===== config.mk =====
export PLATFORM = asap7
export DESIGN_NAME = cmp_resolve_unit
export DESIGN_NICKNAME = d
export VERILOG_FILES = /design/src/rtl/cmp_resolve_unit.sv
export SDC_FILE = /design/constraint.sdc
export NUM_CORES = 1
export LEC_CHECK = 0
export CORE_UTILIZATION = 45
export CORNER = TC
export DETAILED_ROUTE_END_ITERATION = 8
export DONT_BUFFER_PORTS = 1
export GPL_TIMING_DRIVEN = 0
export PLACE_DENSITY = 0.61
export SETUP_SLACK_MARGIN = 5.0
export SYNTH_ARGS = -nofsm -noshare
export SYNTH_HDL_FRONTEND = slang
export SYNTH_SLANG_ARGS = --single-unit

===== constraint.sdc =====
# times in ps, capacitances in fF
create_clock -name clk -period 380 [get_ports clk]
set_input_delay 57 -clock clk [delete_from_list [all_inputs] [get_ports clk]]
set_output_delay 57 -clock clk [all_outputs]
set_load 1 [all_outputs]

===== src/rtl/cmp_resolve_unit.sv =====
// cmp_resolve_unit: registered branch comparator with a 2-entry elastic
// output buffer, valid/ready handshakes on both sides and a pipeline flush.
// Optional delivery statistics are enabled with `define CMP_RESOLVE_STATS_EN.
module cmp_resolve_unit #(
    parameter int WIDTH = 32,
    parameter int TAG_W = 5,
    parameter int CNT_W = 16
) (
    input  logic             clk,
    input  logic             reset,
    input  logic             in_valid,
    output logic             in_ready,
    input  logic [WIDTH-1:0] in_a,
    input  logic [WIDTH-1:0] in_b,
    input  logic [2:0]       in_op,
    input  logic [TAG_W-1:0] in_tag,
    input  logic             flush,
    output logic             out_valid,
    input  logic             out_ready,
    output logic             out_taken,
    output logic [2:0]       out_flags,
    output logic [TAG_W-1:0] out_tag,
    output logic [CNT_W-1:0] stat_total,
    output logic [CNT_W-1:0] stat_taken
);

    localparam int ENTRY_W = 1 + 3 + TAG_W;

    typedef enum logic [2:0] {
        OP_EQ  = 3'd0,
        OP_NE  = 3'd1,
        OP_LEZ = 3'd2,
        OP_GTZ = 3'd3,
        OP_LTZ = 3'd4,
        OP_GEZ = 3'd5,
        OP_LT  = 3'd6,
        OP_LTU = 3'd7
    } cmpOpT;

    logic               aZero;
    logic               aNeg;
    logic               abEqual;
    logic               abLessSigned;
    logic               abLessUnsigned;
    logic               newTaken;
    logic [2:0]         newFlags;
    logic [ENTRY_W-1:0] newEntry;

    logic [ENTRY_W-1:0] entryMem [2];
    logic [1:0]         count;
    logic               headPtr;
    logic               tailPtr;
    logic               pushEn;
    logic               popEn;
    logic [ENTRY_W-1:0] headEntry;

    assign aZero          = (in_a == '0);
    assign aNeg           = in_a[WIDTH-1];
    assign abEqual        = (in_a == in_b);
    assign abLessSigned   = ($signed(in_a) < $signed(in_b));
    assign abLessUnsigned = (in_a < in_b);
    assign newFlags       = {aZero, ~aNeg, abEqual};
    assign newEntry       = {newTaken, newFlags, in_tag};

    // Select the compare outcome for the requested mode
    always_comb begin
        newTaken = 1'b0;
        case (cmpOpT'(in_op))
            OP_EQ:   newTaken = abEqual;
            OP_NE:   newTaken = ~abEqual;
            OP_LEZ:  newTaken = aNeg | aZero;
            OP_GTZ:  newTaken = ~aNeg & ~aZero;
            OP_LTZ:  newTaken = aNeg;
            OP_GEZ:  newTaken = ~aNeg;
            OP_LT:   newTaken = abLessSigned;
            OP_LTU:  newTaken = abLessUnsigned;
            default: newTaken = 1'b0;
        endcase
    end

    assign in_ready  = (count != 2'd2);
    assign out_valid = (count != 2'd0);
    assign pushEn    = in_valid && in_ready;
    assign popEn     = out_valid && out_ready;
    assign headEntry = entryMem[headPtr];

    // Buffer state: flush beats push and pop; push and pop may overlap
    always_ff @(posedge clk) begin
        if (!reset) begin
            count       <= 2'd0;
            headPtr     <= 1'b0;
            tailPtr     <= 1'b0;
            entryMem[0] <= '0;
            entryMem[1] <= '0;
        end else if (flush) begin
            count   <= 2'd0;
            headPtr <= 1'b0;
            tailPtr <= 1'b0;
        end else begin
            if (pushEn) begin
                entryMem[tailPtr] <= newEntry;
                tailPtr           <= ~tailPtr;
            end
            if (popEn) begin
                headPtr <= ~headPtr;
            end
            case ({pushEn, popEn})
                2'b10:   count <= count + 2'd1;
                2'b01:   count <= count - 2'd1;
                default: count <= count;
            endcase
        end
    end

    assign out_taken = out_valid & headEntry[ENTRY_W-1];
    assign out_flags = out_valid ? headEntry[ENTRY_W-2 -: 3] : 3'b000;
    assign out_tag   = out_valid ? headEntry[TAG_W-1:0] : '0;

`ifdef CMP_RESOLVE_STATS_EN
    logic [CNT_W-1:0] totalCount;
    logic [CNT_W-1:0] takenCount;

    // Saturating delivery counters; only reset clears them, never flush
    always_ff @(posedge clk) begin
        if (!reset) begin
            totalCount <= '0;
            takenCount <= '0;
        end else if (popEn) begin
            if (totalCount != {CNT_W{1'b1}}) begin
                totalCount <= totalCount + 1'b1;
            end
            if (out_taken && (takenCount != {CNT_W{1'b1}})) begin
                takenCount <= takenCount + 1'b1;
            end
        end
    end

    assign stat_total = totalCount;
    assign stat_taken = takenCount;
`else
    assign stat_total = '0;
    assign stat_taken = '0;
`endif

endmodule


# Yosys cells after proc, flatten, opt, wreduce, memory -nomap -nowiden
# Memories as Yosys holds them, arrays and structs flattened. A register that Yosys moved wholly into a read port is not among the register bits.
# Index checks and enable logic that the tools add are counted.
classes:
  n_reduce_logical: 8
  addsub: 2
  mux: 14
  n_lt_le_gt_ge: 2
  eq_ne: 11
  n_bitwise: 9
ops:
  columns: ["op", "count"]
  rows:
  - ["$lt A32 B32 Y1", 2]
  - ["$eq A32 B32 Y1", 1]
  - ["$logic_not A32 Y1", 1]
  - ["$eq A3 B3 Y1 const B", 4]
  - ["$mux W1", 9]
  - ["$mux W9", 1]
  - ["$reduce_or A9 Y1", 1]
  - ["$pmux W1 S8", 1]
  - ["$eq A3 B2 Y1 const B", 2]
  - ["$not A1 Y1", 6]
  - ["$mux W5", 1]
  - ["$pmux W2 S2", 1]
  - ["$reduce_bool A2 Y1", 2]
  - ["$eq A3 B1 Y1 const B", 1]
  - ["$logic_not A3 Y1", 1]
  - ["$mux W3", 1]
  - ["$add A2 B1 Y2 const B", 1]
  - ["$and A1 B1 Y1", 2]
  - ["$eq A2 B1 Y1 const B", 1]
  - ["$eq A2 B2 Y1 const B", 1]
  - ["$logic_and A1 B1 Y1", 2]
  - ["$ne A2 B2 Y1 const B", 1]
  - ["$reduce_or A2 Y1", 1]
  - ["$sub A2 B1 Y2 const B", 1]
  - ["$or A1 B1 Y1", 1]
word_totals:
  mem_bits_rw: 18
  ff_bits: 4
  inputBits: 77
  n_memories: 1
mem_list:
  columns: ["memory", "depth", "width", "read_ports", "rd_clocked_by_memory_dff", "wr", "line", "rtl"]
  rows:
  - ["entryMem", 2, 9, 1, 1, 2, "49", "logic [ENTRY_W-1:0] entryMem [2];"]

# Longest topological paths before layout
logic_depth:
  depth_word: 8
  depth_mapped: 9

# Least setup slack after synthesis
# No wires, ideal clock.
synth_path:
  kind: "input port to flip-flop"
  start: "input port in_a[16]"
  end: "memory entryMem[0][8] (netlist bit)"
  setup_time_ps: 20.4
  n_path_buf: 0
  arrival_ps: 303.8
  required_ps: 359.6
  setup_slack_ps: 55.8
  path_stages: 8
  path_cell_list: "OR4x1 -> OR5x1 -> OR4x1 -> AO21x1 -> AOI22x1 -> OA222x2 -> OR4x1 -> AO32x1"
synth_lines:
  columns: ["item", "line", "rtl"]
  rows:
  - ["start: declaration", "13", "input logic [WIDTH-1:0] in_a,"]
  - ["end: declaration", "49", null]

==> results by group <==
Route
  • Initial DRC Count: 45
  • Via density: 6.39
  • 1st-pass router iterations: 3
  • Post-route antenna net violation count: 0
  • M2 wire length: 288 um
  • M3 wire len: 340 um
  • DR vias: 3060
  • M4 wire length: 117 um
  • Residual DRC: 0
  • Routed wire per std cell: 1.70 um
  • Final WL: 815 um

Layout
  • Layout Utilization: 50.9%
  • Diode count: 0
  • Most frequent cells in the layout: INVx1 (62), BUFx2 (43), XNOR2x2 (33)
  • Nets: 489
  • Synthesis-to-finish area growth: 8.96%
  • Share of layout cells above drive strength 1: 40.4%
  • Post-route cell area: 44.1 um2
  • Fillcell total: 528
  • Most common cell after layout, fill and taps aside: INVx1

Clock network
  • Post CTS Setup Buffer Count: 0
  • CTS buffer count: 3
  • Htree depth: 1
  • CTS clock-pin slew for the worst setup and hold paths: 38 ps
  • PostCTS Resize Cnt: 0
  • Cts hold-fix bufs: 0
  • Clock root buffer master: BUFx2
  • CTS tree: built
  • Clock buffer depth: 2
  • Clock tree sinks: 23
  • Later-pin clock latency in the skew report: 48 ps

Worst setup path
  • Crit Path Max Fanout: 10
  • Worst-path cell chain: BUFx2 > BUFx2 > NAND2x1 > OA211x2
  • Crit path max-delay family: buffers and inverters
  • Setup CP Type: flop to primary output
  • CP arrival: 235 ps
  • Slowest cell on crit path: DFFHQNx1
  • R2r setup slk: 110 ps
  • Crit path launch type: flop
  • Required time of the critical path: 323 ps
  • Buf/Inv on CP: 2
  • Most Frequent Cell on Critical Path: BUFx2
  • CP endpoint kind: primary output
  • Worst stage delay on the critical path: 55 ps

Pwr
  • Worst vdd ir: 1.56 mV
  • Power Dens Cells: 4110 nW/um2
  • Pwr Total: 0.181 mW
  • Leak Pwr: 37.0 nW

Global route
  • Pin count of the biggest net entering global routing: 13
  • Total track usage: 7.45%
  • GRT overflow: 0
  • First-pass GRT wire length: 1320 um
  • Vias in the first global route: 3065

Timing
  • Slew headroom: 77.7%
  • Slew Viols, Final: 0
  • Tcrit/Tclk final: 76.8%
  • Clock skew: 3.26 ps
  • Slew @ Worst Pin: 71.4 ps
  • Crit path time final: 292 ps
  • Final TNS setup: 0 ps
  • Final Hold Fails: 0
  • Fmax: 3.42 GHz
  • RSZ-0062 raised after global routing: no
  • Final setup fails: 0

Job
  • Max Cap Viol: 0

Floorplanning
  • Initial Utilization: 46.7%
  • Io pins: 120
  • Full die area: 132 um2
  • Core area: 86.8 um2
  • Die H: 11.5 um
  • Row count: 34
  • Die X: 11.5 um

Placement
  • Dpl hpwl: 699 um
  • Dpl cell area: 43.8 um2
  • Port Buffers: 0
  • RD Place Congestion: 0.551

Hold path
  • HP Class: primary input to flop

Logic synthesis
  • Synth warn: 1
  • Sequential-to-total area share from yosys stat: 16.6%
  • Async SR Flop Fraction: 0%
  • Synthesized area: 40.5 um2
  • Synth Register Bits: 23
  • Distinct cell type count of the synthesized netlist: 35
  • Mapped Avg Cell Area: 0.108 um2
  • Ys flop type: DFFHQNx1
  • Cells after synthesis: 376

Run status
  • Outcome: finished, final reports clean
-- flip-flops by register name (all words and copies together), names as in the netlist, named ones only --
register and flops:
headPtr 1, count 2, entryMem 18, tailPtr 1
-- area by class of cell --
type	count	area [um2]	share of cell area (%)
inverters	62	2.71	6.14
multi-input cells	250	28.1	63.6
well taps	68	1.98	4.49
clock buffers	4	0.292	0.661
flip-flops and latches	23	6.71	15.2
plain buffers	40	2.99	6.77
tie cells	32	1.40	3.17
-- synthesized netlist by cell type (all sizes together) (5+ instances only) --
master,n,area (um2)
INV,62,2.71
BUF,40,2.99
XNOR2,34,5.47
AND2,27,2.36
AND3,26,2.29
NAND2,24,2.10
DFFHQN,23,6.71
OA211,21,2.45
AO21,19,1.66
MAJ,18,2.36
AND4,10,1.02
OA21,10,1.02
OAI21,9,1.05
OR3,8,0.700
OR4,6,0.612
AO22,5,0.656
OR2,5,0.437
-- final timing paths --
kind / start / endpoint / cells past startpoint
worst max-delay path: flop / out_tag[3] / 4
worst min-delay path: in_tag[1] / entryMem[0][1]$_SDFFCE_PN0P_ / 1
worst max register to register: count[1]$_SDFFE_PP0P_ / entryMem[1][8]$_SDFFCE_PN0P_ / 6
worst min register to register: entryMem[1][7]$_SDFFCE_PN0P_ / entryMem[1][7]$_SDFFCE_PN0P_ / 2
-- kinds of logic (layout without fill, tap and decap cells) --
logic type               Yosys count  in the layout  share of synthesized area (%)
flip-flops                        23             23                           16.6
AO/OA/AOI/OAI                     82             82                           23.7
XOR/XNOR                          34             34                           13.5
adder cells (fa/ha/maj)           18             18                           5.83
buffers and inverters            102            106                           14.1
other                              1             32                          0.108
AND/OR/NAND/NOR                  116            116                           26.3
-- per-stage QoR --
| step | hold WS, ps | cells | worst slack [ps] |
|---|---|---|---|
| 2_1_floorplan | 61.3 | 407 | 55.8 |
| 3_3_place_gp | 63.0 | 475 | 39.8 |
| 3_5_place_dp | 64.3 | 475 | 39.1 |
| 4_1_cts | 5.29 | 479 | 86.5 |
| 5_1_grt | 2.32 | 479 | 76.4 |
| 6_report | 5.74 | 479 | 88.0 |
-- layer usage --
layer | GRT usage (%) | vias up | share of wire [%]
M5 | 3.70 | 0 | 8.6
M2 | 14.6 | 1491 | 35
M1 | - | 1297 | -
M6 | 0 | 0 | 0
M4 | 4.60 | 66 | 14
M7 | 0 | - | 0
M3 | 13.9 | 206 | 42
-- power breakdown --
group	total, mW	switching [mW]	internal [mW]	leakage, nW
registers	0.0754	0.00153	0.0739	5.08
logic	0.0742	0.0302	0.0439	31.7
clock network	0.0318	0.0210	0.0108	0.273
Power figures use the tool's default switching activity.
